$ cat src/rtl/pq_sieve.sv
// Trial-divides FIFO candidates by odd primes 3..23 bit-serially and forwards survivors on valid/ready.
// Latency rd_en->valid NUM_BITS+3 cycles; no FIFO read while a survivor waits for ready.
module pq_sieve #(
   parameter int NUM_BITS  = 128,
   parameter int CNT_WIDTH = 32
) (
   input  logic                 aclk,
   input  logic                 aresetn,
   output logic                 pq_fifo_rd_en,
   input  logic [NUM_BITS-1:0]  pq_fifo_dout,
   input  logic                 pq_fifo_empty,
   output logic [NUM_BITS-1:0]  m_cand_data,
   output logic                 m_cand_valid,
   input  logic                 m_cand_ready,
   output logic [CNT_WIDTH-1:0] cnt_accepted,
   output logic [CNT_WIDTH-1:0] cnt_rejected,
   output logic                 busy
);

   localparam int NP = 8;
   localparam int BW = $clog2(NUM_BITS);
   localparam logic [CNT_WIDTH-1:0] CNT_MAX = '1;

   typedef enum logic [2:0] {IDLE, FETCH, CAPTURE, SIEVE, DECIDE, OUTPUT} state_t;

   function automatic logic [4:0] prime(input int i);
      case (i)
         0: prime = 5'd3;
         1: prime = 5'd5;
         2: prime = 5'd7;
         3: prime = 5'd11;
         4: prime = 5'd13;
         5: prime = 5'd17;
         6: prime = 5'd19;
         default: prime = 5'd23;
      endcase
   endfunction

   state_t              state, state_n;
   logic [NUM_BITS-1:0] cand;
   logic [4:0]          r     [NP];
   logic [4:0]          r_nxt [NP];
   logic [BW-1:0]       bit_idx;
   logic                accept;

   // Shift in one candidate bit per cycle; t < 2*P so one subtract reduces it.
   always_comb begin
      logic [5:0] t;
      t = '0;
      for (int i = 0; i < NP; i++) begin
         t = {r[i], cand[bit_idx]};
         if (t >= {1'b0, prime(i)})
            t = t - {1'b0, prime(i)};
         r_nxt[i] = t[4:0];
      end
   end

   // A zero residue only disqualifies when the candidate is not the table prime itself.
   always_comb begin
      accept = 1'b1;
      if (cand < NUM_BITS'(2))
         accept = 1'b0;
      if (!cand[0] && cand != NUM_BITS'(2))
         accept = 1'b0;
      for (int i = 0; i < NP; i++) begin
         if (r[i] == 5'd0 && cand != NUM_BITS'(prime(i)))
            accept = 1'b0;
      end
   end

   always_ff @(posedge aclk or negedge aresetn) begin
      if (!aresetn)
         state <= IDLE;
      else
         state <= state_n;
   end

   always_comb begin
      state_n = state;
      case (state)
         IDLE:    if (!pq_fifo_empty) state_n = FETCH;
         FETCH:   state_n = CAPTURE;
         CAPTURE: state_n = SIEVE;
         SIEVE:   if (bit_idx == '0) state_n = DECIDE;
         DECIDE:  state_n = accept ? OUTPUT : IDLE;
         OUTPUT:  if (m_cand_ready) state_n = IDLE;
         default: state_n = IDLE;
      endcase
   end

   assign busy = (state != IDLE);

   always_ff @(posedge aclk or negedge aresetn) begin
      if (!aresetn) begin
         pq_fifo_rd_en <= 1'b0;
         cand          <= '0;
         bit_idx       <= '0;
         m_cand_data   <= '0;
         m_cand_valid  <= 1'b0;
         cnt_accepted  <= '0;
         cnt_rejected  <= '0;
         for (int i = 0; i < NP; i++)
            r[i] <= '0;
      end else begin
         case (state)
            IDLE: begin
               if (!pq_fifo_empty)
                  pq_fifo_rd_en <= 1'b1;
            end
            FETCH: pq_fifo_rd_en <= 1'b0;
            CAPTURE: begin
               cand    <= pq_fifo_dout;
               bit_idx <= BW'(NUM_BITS - 1);
               for (int i = 0; i < NP; i++)
                  r[i] <= '0;
            end
            SIEVE: begin
               bit_idx <= bit_idx - 1'b1;
               for (int i = 0; i < NP; i++)
                  r[i] <= r_nxt[i];
            end
            DECIDE: begin
               if (accept) begin
                  m_cand_data  <= cand;
                  m_cand_valid <= 1'b1;
                  if (cnt_accepted != CNT_MAX)
                     cnt_accepted <= cnt_accepted + 1'b1;
               end else if (cnt_rejected != CNT_MAX) begin
                  cnt_rejected <= cnt_rejected + 1'b1;
               end
            end
            OUTPUT: begin
               if (m_cand_ready)
                  m_cand_valid <= 1'b0;
            end
            default: ;
         endcase
      end
   end

endmodule

$ cat config.mk
export PLATFORM = ihp-sg13g2
export DESIGN_NAME = pq_sieve
export DESIGN_NICKNAME = d
export VERILOG_FILES = /design/src/rtl/pq_sieve.sv
export SDC_FILE = /design/constraint.sdc
export NUM_CORES = 1
export LEC_CHECK = 0
export BUFFER_PORTS_ARGS = -buffer_cell sg13g2_buf_2
export CAP_MARGIN = 20
export CORE_MARGIN = 24
export CORE_UTILIZATION = 43
export CTS_CLUSTER_SIZE = 5
export DETAILED_ROUTE_END_ITERATION = 8
export PLACE_DENSITY_LB_ADDON = 0.2
export SKIP_LAST_GASP = 1
export SLEW_MARGIN = 5
export SYNTH_ARGS = -nofsm -noshare
export SYNTH_HDL_FRONTEND = slang
export SYNTH_SLANG_ARGS = --single-unit
$ cat constraint.sdc
create_clock -name aclk -period 3.9 [get_ports aclk]
set_clock_uncertainty 0.2 [all_clocks]
set_input_delay 0.195 -clock aclk [delete_from_list [all_inputs] [get_ports aclk]]
set_output_delay 0.195 -clock aclk [all_outputs]
set_load 0.005 [all_outputs]
==> metrics.txt, run 1 <==
Inserted Clock Buffers 92; Setup crit end m_cand_data[86]$_DFFE_PN0P_; DR vias/cell about 6.6; global route overflow 0; Pwr Total 15500 uW; Post-CTS Setup Bufs 0; Hold-fix buffers, CTS 130; tap cell count 0; first-pass GRT wire length ~110000 um; Fmax 0.321 GHz; Setup WS post-layout 785 ps; R2R Path Start cand[106]$_DFFE_PN0P_; clock sink total 372; Total GRT Usage 0.0930; Tmin final 3110 ps; via count 13900; setup repair after global routing missed its margin no; final setup fails 0; endpoint type of the worst setup path flip-flop; Max stage delay on crit path 350 ps; clock-pin slew on the worst setup and hold paths around 20 ps; CP Depth 10; core area between 70000 and 80000 um^2; failing checks fanout limit; Buffers on Ports 326; Syn Inst Count 1550; Worst slew margin 0.761; share of layout cells above drive strength 1 0.207; Synth cell types 36; cell family with most CP delay simple AND/OR/NAND/NOR gates; Yosys Warn Count 1; VDD IR-drop max around 0.007 V; worst slack at placement 686 ps; largest net degree at the start of global routing 17; Die X 326 um; H-Tree Depth 4; path type of the worst min-delay path reg -> reg; Post-CTS Resized 0; Crit Path Category reg -> reg; Top Ports 327; clock buffer depth 3; worst path required time 3900 ps; clock root buffer buf_16; run status complete, but fails checks; ant diodes 0; crit path from cand[106]$_DFFE_PN0P_; HPWL after detailed placement 59400 um; NumNets Final 2244; Placer Congestion 0.585; die height around 330 um; R2R setup slack 790 ps; Synth Area per Inst 21.4 um^2; initial antenna violation count 0; most frequent cells in the layout 372 x dfrbpq_1, 334 x buf_2, 284 x mux2_1; max-fanout violation count 1; register area share after synthesis 0.550; pins over their slew limit 0; power per cell area 369 nW/um^2; Initial Utilization 0.439; Crit path arrival time 3120 ps; static leakage power 2.47 uW; Synthesized Nets around 1700; Setup TNS 0 ps; final hold violations 0; Slowest-stage cell, CP and4_1; Bufs and invs on worst path 2; CTS tree built; Final ANT Viol Nets 0; cells along the critical path nor4_1, nand4_1, nor4_2, nand3_1, a221oi_1, and4_1, nand2_2, buf_1, buf_1, mux2_1; Top FF cell, synth dfrbpq_1; Worst setup SP type flip-flop; site row count 72; vias in the first global route 14800; R2R cell count 10; Final Util 0.557; max-cap viol count 0; Clock Latency Late Sink 320 ps; Yosys reg bits 372; Most common cell on crit path buf_1; Synth-to-Final Area Change 26.9%; fin crit share 0.799; Least-Margin Pin Slew between 500 and 600 ps; Residual DRC 0; most common cell after layout, fill and taps aside dfrbpq_1; DRT Wirelength between 70000 and 80000 um; first drt pass iteration count 5; Mapped Area between 30000 and 40000 um^2; DR iter-0 viols 723; RR Endpoint m_cand_data[86]$_DFFE_PN0P_; per-cell routed wire length roughly 36 um; Die ar. roughly 110000 um^2; critical path fanouts, max 8
[layout make-up]
class,count,area [um^2]
flip-flops and latches,372,18200
repair buffers,630,6360
fillers,3771,33500
inverters,45,247
multi-input cells,971,12800
clock buffers,98,4420
[kinds of logic after synthesis]
kind of cell,Yosys count,synth area share
and+or+nand+nor,445,0.126
DFF,372,0.550
muxes,312,0.188
buffers and inverters,207,0.0643
AOI/OAI and AO/OA,156,0.0466
xor gates and xnor gates,58,0.0254
[cell usage after synthesis (13+ instances only)]
master	instances	area [um^2]
inv_1	44	240
nor4_1	42	457
mux2_1	284	5150
o21ai_1	74	671
buf_2	18	163
a21o_1	13	165
xnor2_1	36	523
a21oi_1	40	363
dfrbpq_1	372	18200
nor3_1	48	435
nand3_1	57	517
nand2_1	78	566
nor2_1	60	435
and4_1	15	218
buf_1	109	791
nand4_1	48	523
a22oi_1	21	228
buf_4	15	218
nand2b_1	18	163
xor2_1	22	319
and2_1	28	254
mux4_1	28	1070
[worst min-delay path by stage]
stage / start / cells past startpoint / slack, ps / end
2_1_floorplan: pq_fifo_rd_en$_DFFE_PN0P_ / 2 / 70 / pq_fifo_rd_en$_DFFE_PN0P_
3_3_place_gp: cnt_rejected[29]$_DFFE_PN0P_ / 1 / 80 / cnt_rejected[29]$_DFFE_PN0P_
5_1_grt: cnt_rejected[3]$_DFFE_PN0P_ / 1 / 100 / cnt_rejected[3]$_DFFE_PN0P_
6_report: cnt_rejected[3]$_DFFE_PN0P_ / 1 / 90 / cnt_rejected[3]$_DFFE_PN0P_
4_1_cts: cnt_rejected[3]$_DFFE_PN0P_ / 1 / 90 / cnt_rejected[3]$_DFFE_PN0P_
3_5_place_dp: cnt_rejected[3]$_DFFE_PN0P_ / 1 / 80 / cnt_rejected[3]$_DFFE_PN0P_
[per-layer routing]
| metal | track usage | vias up | wire (um) |
|---|---|---|---|
| Metal1 | - | 6971 | - |
| Metal4 | 0.000792 | 0 | 1750 |
| Metal2 | 0.214 | 6614 | 38400 |
| Metal5 | 0 | - | 0 |
| Metal3 | 0.162 | 287 | 37100 |
[power breakdown]
group | switching [uW] | internal (uW)
Sequential | 715 | 6400
Clock | 1410 | 3620
Combinational | 1630 | 1720
Total | 3750 | 11700
[stage by stage]
stage / instance area (um^2) / std cells / hold WS (ps)
2_1_floorplan: 33100 / 1550 / 68.9
3_3_place_gp: 35500 / 1888 / 82.2
3_5_place_dp: 35500 / 1888 / 77.6
4_1_cts: 42000 / 2116 / 85.6
5_1_grt: 42000 / 2116 / 98.6
6_report: 42000 / 2116 / 86.3
[state kept, by name, summed over array words and instances (netlist names)]
signal         flops
bit_idx            7
m_cand_data      128
state              3
m_cand_valid       1
pq_fifo_rd_en      1
cnt_accepted      32
r                 40
cand             128
cnt_rejected      32
Note: power is estimated with default switching activity, not from simulation.
==> run 2, diff against run 1 <==
clock period = 2.5 ns   (was 3.9 ns; I/O delays follow)
==> run 2 against run 1 <==
The flow still finishes with violations (fanout limit). Worst hold slack lost 64 ps. Wire length rose by 1.1%. First-iteration DRC count is 2.1% lower. Flip-flop and latch count stayed put. Critical path type unchanged. Clock power rose by 56%. Critical endpoint is now cnt_accepted[22]$_DFFE_PN0P_. Critical path depth up 1. Via count down 0.13%. Register-to-register slack lost 660 ps. Utilization up 1.3 points.
==> metrics.txt, run 2 (synthesized netlist as in run 1, its figures left out) <==
Synth-to-Final Area Change 29.9%; Int Pwr 18500 uW; static leakage power 2.43 uW; power per cell area 568 nW/um^2; Least-Margin Pin Slew 457 ps; Tmin final between 2000 and 2500 ps; Final ANT Viol Nets 0; DR vias/cell approximately 6.4; Comb power frac 0.224; initial antenna violation count 0; H-Tree Depth 4; final hold violations 0; clock-pin slew on the worst setup and hold paths roughly 20 ps; Seq pwr share 0.454; Max stage delay on crit path 310 ps; via count 13900; fin cells 2158; global route overflow 0; CTS tree built; cell family with most CP delay simple AND/OR/NAND/NOR gates; Total GRT Usage 0.0948; vias in the first global route 15100; die height 326 um; run status complete, but fails checks; Worst setup SP type flip-flop; Top Registers cand: 128 flops, m_cand_data: 128 flops, r: 40 flops; clock share of power 0.322; path type of the worst min-delay path in -> async; Setup WS post-layout 125 ps; sw frac 0.244; Crit Path Category reg -> reg; Die X 326 um; cells along the critical path nor4_1, nand4_1, nor4_2, buf_2, nand3_1, a221oi_1, and4_2, buf_4, buf_2, nand3_1, mux2_1; endpoint type of the worst setup path flip-flop; Buffers on Ports 326; first-pass GRT wire length 117000 um; clock buffer depth 3; setup repair after global routing missed its margin yes; fin crit share 0.950; clock sink total approximately 370; max-fanout violation count 1; VDD IR-drop max 0.0159 V; clock root buffer buf_16; Top Ports around 330; Residual DRC 0; final setup fails 0; most frequent cells in the layout 371 x dfrbpq_1, 345 x buf_2, 284 x mux2_1; Metal4 WL roughly 1500 um; DP Cell Count around 1900; Fill cells about 3700; largest net degree at the start of global routing 17; site row count 72; failing checks fanout limit; Slowest-stage cell, CP nand4_1; worst path required time 2500 ps; Bufs and invs on worst path 3; HPWL after detailed placement 60800 um; core area 75500 um^2; per-cell routed wire length 36.2 um; NumNets Final around 2300; Pwr Total 24500 uW; DRT Wirelength 78100 um; Metal2 wire length 39300 um; first drt pass iteration count 5; most common cell after layout, fill and taps aside dfrbpq_1; uppermost layer routed Metal5; Inserted Clock Buffers about 90; Worst slew margin 0.818; tap cell count 0; DR iter-0 viols 708; Placer Congestion 0.586; Metal3 routed WL between 30000 and 40000 um; Initial Utilization 0.439; Crit path arrival time approximately 2400 ps; Die ar. 106000 um^2; worst slack at placement -12.9 ps; pins over their slew limit 0; ant diodes 0; Fmax 0.421 GHz; NetSw 5960 uW; share of layout cells above drive strength 1 0.232; Clock Latency Late Sink between 300 and 400 ps; max-cap viol count 0; critical path fanouts, max 8
## run 2: cell types whose count changed in the layout (fill, tap and decap cells not counted)
cell	delta
and4_2	+1
and4_1	-1
buf_4	+9
nor4_2	+12
nor4_1	-12
dfrbpq_2	+1
buf_16	+1
buf_1	-6
buf_8	+27
buf_2	+11
dfrbpq_1	-1
## run 2: worst paths after layout
check                                        startpoint                           end  slack [ps]  cells past startpoint
setup / recovery                   cand[97]$_DFFE_PN0P_  cnt_accepted[22]$_DFFE_PN0P_         120                     11
hold / removal                                  aresetn          cand[39]$_DFFE_PN0P_          20                      2
setup reg to reg                   cand[97]$_DFFE_PN0P_  cnt_accepted[22]$_DFFE_PN0P_         120                     11
hold reg to reg            cnt_accepted[27]$_DFFE_PN0P_  cnt_accepted[27]$_DFFE_PN0P_          90                      1
max in group asynchronous                       aresetn          cand[58]$_DFFE_PN0P_        1360                      5
min in group aclk          cnt_accepted[27]$_DFFE_PN0P_  cnt_accepted[27]$_DFFE_PN0P_          90                      1
## run 2: area by class of cell
type / instances / area (um^2) / area share
Inverter: 45 / 247 / 0.00573
Multi-Input combinational cell: 971 / 12900 / 0.300
Timing Repair Buffer: 672 / 7230 / 0.168
Sequential cell: 372 / 18200 / 0.423
Clock buffer: 98 / 4420 / 0.103
## run 2: repair_timing
action	4_1_cts	5_1_grt
hold buffers	130	0
setup buffers	0	1
gates resized for setup	2	13
setup endpoints to repair	7	189
endpoints found under the hold margin	132	0
pin swaps	1	6
## run 2: worst register-to-register path, stage delays in order, from the launching register on
cell	delay, ps
dfrbpq_1	210
nor4_1	180
nand4_1	310
nor4_2	190
buf_2	130
nand3_1	80
a221oi_1	160
and4_2	230
buf_4	150
buf_2	130
nand3_1	110
mux2_1	160
## run 2: power groups by stage
stage          logic [uW]  clock network (uW)  registers, uW
2_1_floorplan        4240                   0          10500
3_3_place_gp         5250                   0          11100
3_5_place_dp         5290                   0          11100
4_1_cts              5440                7900          11100
5_1_grt              5950                8160          11300
6_report             5480                7870          11100
## run 2: stage by stage
stage          setup TNS, ps  hold slack [ps]  utilization  area (um^2)
3_3_place_gp               0             82.6        0.481        36300
3_5_place_dp           -12.9             85.6        0.481        36300
6_report                   0             22.0        0.570        43000
2_1_floorplan              0             20.6            -        33100
4_1_cts                    0             8.08        0.568        42900
5_1_grt                -10.2             20.2        0.570        43000
## run 2: metal layers
layer,vias up,global-route usage
Metal5,-,0
Metal4,2,0.00174
Metal3,215,0.163
Metal2,6567,0.219
Metal1,7070,-
==> run 3, diff against run 2 <==
ABC_AREA = 1   (was unset)
==> run 3 against run 2 <==
The run still ends with fanout limit unresolved. Non-clock buffer count up 56. Utilization up 2.0 points. Count of clock-buffer cells in the layout stayed put. Critical path depth increased by 8. Sequential share of layout area decreased by 0.30 points. Worst hold slack improved by 44 ps. Critical path type unchanged. Critical endpoint is now cnt_accepted[28]$_DFFE_PN0P_. Highest routed layer is now Metal4.
==> metrics.txt, run 3 <==
run status complete, but fails checks; failing checks fanout limit; endpoint type of the worst setup path flip-flop; tap cell count 0; path type of the worst min-delay path in -> reg; most frequent cells in the layout 369 x buf_2, 354 x dfrbpq_1, 312 x nand2_1; Fmax about 0.42 GHz; Pwr Total 23900 uW; Worst slew margin 0.846; Final Util 0.590; Crit Path Category reg -> reg; clock buffer depth 3; final setup fails 0; Final ANT Viol Nets 0; Synth Area per Inst about 17 um^2; R2R cell count 19; worst path required time 2580 ps; via count 15400; core area 73600 um^2; Syn Inst Count 1915; static leakage power 2.25 uW; Yosys top cell area share 0.563; per-cell routed wire length 30.6 um; VDD IR-drop max 0.00931 V; DRT Wirelength 80500 um; Crit path arrival time 2470 ps; CTS tree built; Inserted Clock Buffers 92; Yosys Warn Count 1; first-pass GRT wire length 119000 um; Clock Latency Late Sink 410 ps; Worst setup SP type flip-flop; Synth-to-Final Area Change 34.2%; max-fanout violation count 1; Hold EP cand[48]$_DFFE_PN0P_; initial antenna violation count 0; Tmin final 2390 ps; Least-Margin Pin Slew 386 ps; clock root buffer buf_8; HP Start pq_fifo_dout[48]; Top Registers cand: 128 flops, m_cand_data: 128 flops, r: 40 flops; setup repair after global routing missed its margin yes; most common cell after layout, fill and taps aside buf_2; Residual DRC 0; Mapped Area ~32000 um^2; Synth cell types 30; fin crit share 0.955; DR vias/cell 5.87; Buffers on Ports 326; DR iter-0 viols 716; pins over their slew limit 0; Total GRT Usage 0.0990; die height roughly 320 um; HPWL after detailed placement 62500 um; clock-pin slew on the worst setup and hold paths 20 ps; first drt pass iteration count 5; max-cap viol count 0; register area share after synthesis 0.563; hold depth 4; synth cell count leaders 372 x dfrbpq_1, 334 x nand2_1, 197 x nor2_1, 178 x o21ai_1, 164 x inv_1; Die X about 320 um; RR Endpoint cnt_accepted[28]$_DFFE_PN0P_; Synthesized Nets between 2000 and 2500; ant diodes 0; R2R setup slack 110 ps; clock sink total 372; Top Ports 327; R2R Path Start cand[39]$_DFFE_PN0P_; Yosys reg bits 372; largest net degree at the start of global routing 17; vias in the first global route about 16000; hold slack final 66.4 ps; top-count cell post-synth dfrbpq_1; Synth area leaders dfrbpq_1 56%, nand2_1 7.5%, mux2_1 7.4%; NumNets Final 2756; global route overflow 0; site row count 71; Placer Congestion roughly 0.57; share of layout cells above drive strength 1 0.225; Die ar. 104000 um^2; H-Tree Depth 4; Initial Utilization 0.440; power per cell area 550 nW/um^2; post-synth top area cell dfrbpq_1; critical path fanouts, max 8; Top FF cell, synth dfrbpq_1; final hold violations 0
[run 3: changes by cell type after synthesis, moves of 84 or more]
cell	previous run	this run
inv_1	44	164
mux2_1	284	132
a21oi_1	40	124
o21ai_1	74	178
nand2_1	78	334
nor2_1	60	197
[run 3: final cells by class]
class                           count  area (um^2)
Inverter                          164          909
Clock buffer                       98         4400
Fill cell                        3732        30100
Sequential cell                   372        18300
Timing Repair Buffer              728         7440
Multi-Input combinational cell   1266        12400
[run 3: power by group]
| group | internal, uW | switching [uW] | total [uW] |
|---|---|---|---|
| sequential | 10000 | 753 | 10800 |
| clock | 5610 | 2210 | 7830 |
| combinational | 2210 | 3050 | 5260 |
[run 3: logic make-up after synthesis]
family / after synthesis / share of synthesized area
buffers and inverters: 277 / 0.0593
xor gates and xnor gates: 51 / 0.0229
AOI/OAI and AO/OA: 309 / 0.0874
muxes: 132 / 0.0740
and+or+nand+nor: 774 / 0.193
DFF: 372 / 0.563
[run 3: worst max-delay path by stage]
stage	end	cells after the start	startpoint
6_report	cnt_accepted[28]$_DFFE_PN0P_	19	cand[39]$_DFFE_PN0P_
4_1_cts	r[31]$_DFFE_PN0P_	20	bit_idx[1]$_DFFE_PN0P_
2_1_floorplan	cnt_rejected[29]$_DFFE_PN0P_	21	cnt_rejected[0]$_DFFE_PN0P_
5_1_grt	cnt_accepted[29]$_DFFE_PN0P_	19	cand[103]$_DFFE_PN0P_
3_3_place_gp	m_cand_data[55]$_DFFE_PN0P_	17	cand[56]$_DFFE_PN0P_
3_5_place_dp	r[31]$_DFFE_PN0P_	22	bit_idx[2]$_DFFE_PN0P_
[run 3: repair_timing]
item / in CTS / in global routing
endpoints found under the setup margin: 32 / 198
pin swaps: 0 / 32
setup buffers: 0 / 15
resized for setup: 11 / 108
endpoints found under the hold margin: 149 / 0
hold buffers: 131 / 0
[run 3: critical path, stage by stage (launching register included)]
cell	delay, ps
dfrbpq_1	210
nor2_1	80
nand2_1	70
nor2_2	60
nand2_2	60
nor2_2	120
nand3_1	200
nor2_2	100
nand3_1	80
nand2b_1	60
nand2_2	60
nor2_2	60
nand3_1	140
buf_8	130
nor2_2	60
nand3_1	120
buf_2	120
nor3_2	150
a21oi_2	90
nor2_1	70
[run 3: through the flow]
stage / setup slack [ps] / std cells / area, um^2 / TNS, ps
final: 112 / 2628 / 43400 / 0
after global routing: -54.8 / 2628 / 43400 / -263
after CTS: -17.3 / 2613 / 42900 / -17.3
after detailed placement: -95.8 / 2384 / 36400 / -874
after global placement: 3.24 / 2383 / 36400 / 0
after floorplan: 177 / 1915 / 32300 / 0
[run 3: per-layer routing]
metal	routed length, um	vias up	global-route usage
Metal4	2120	0	0.00127
Metal1	-	8017	-
Metal5	0	-	0
Metal2	41800	7107	0.237
Metal3	36600	294	0.165
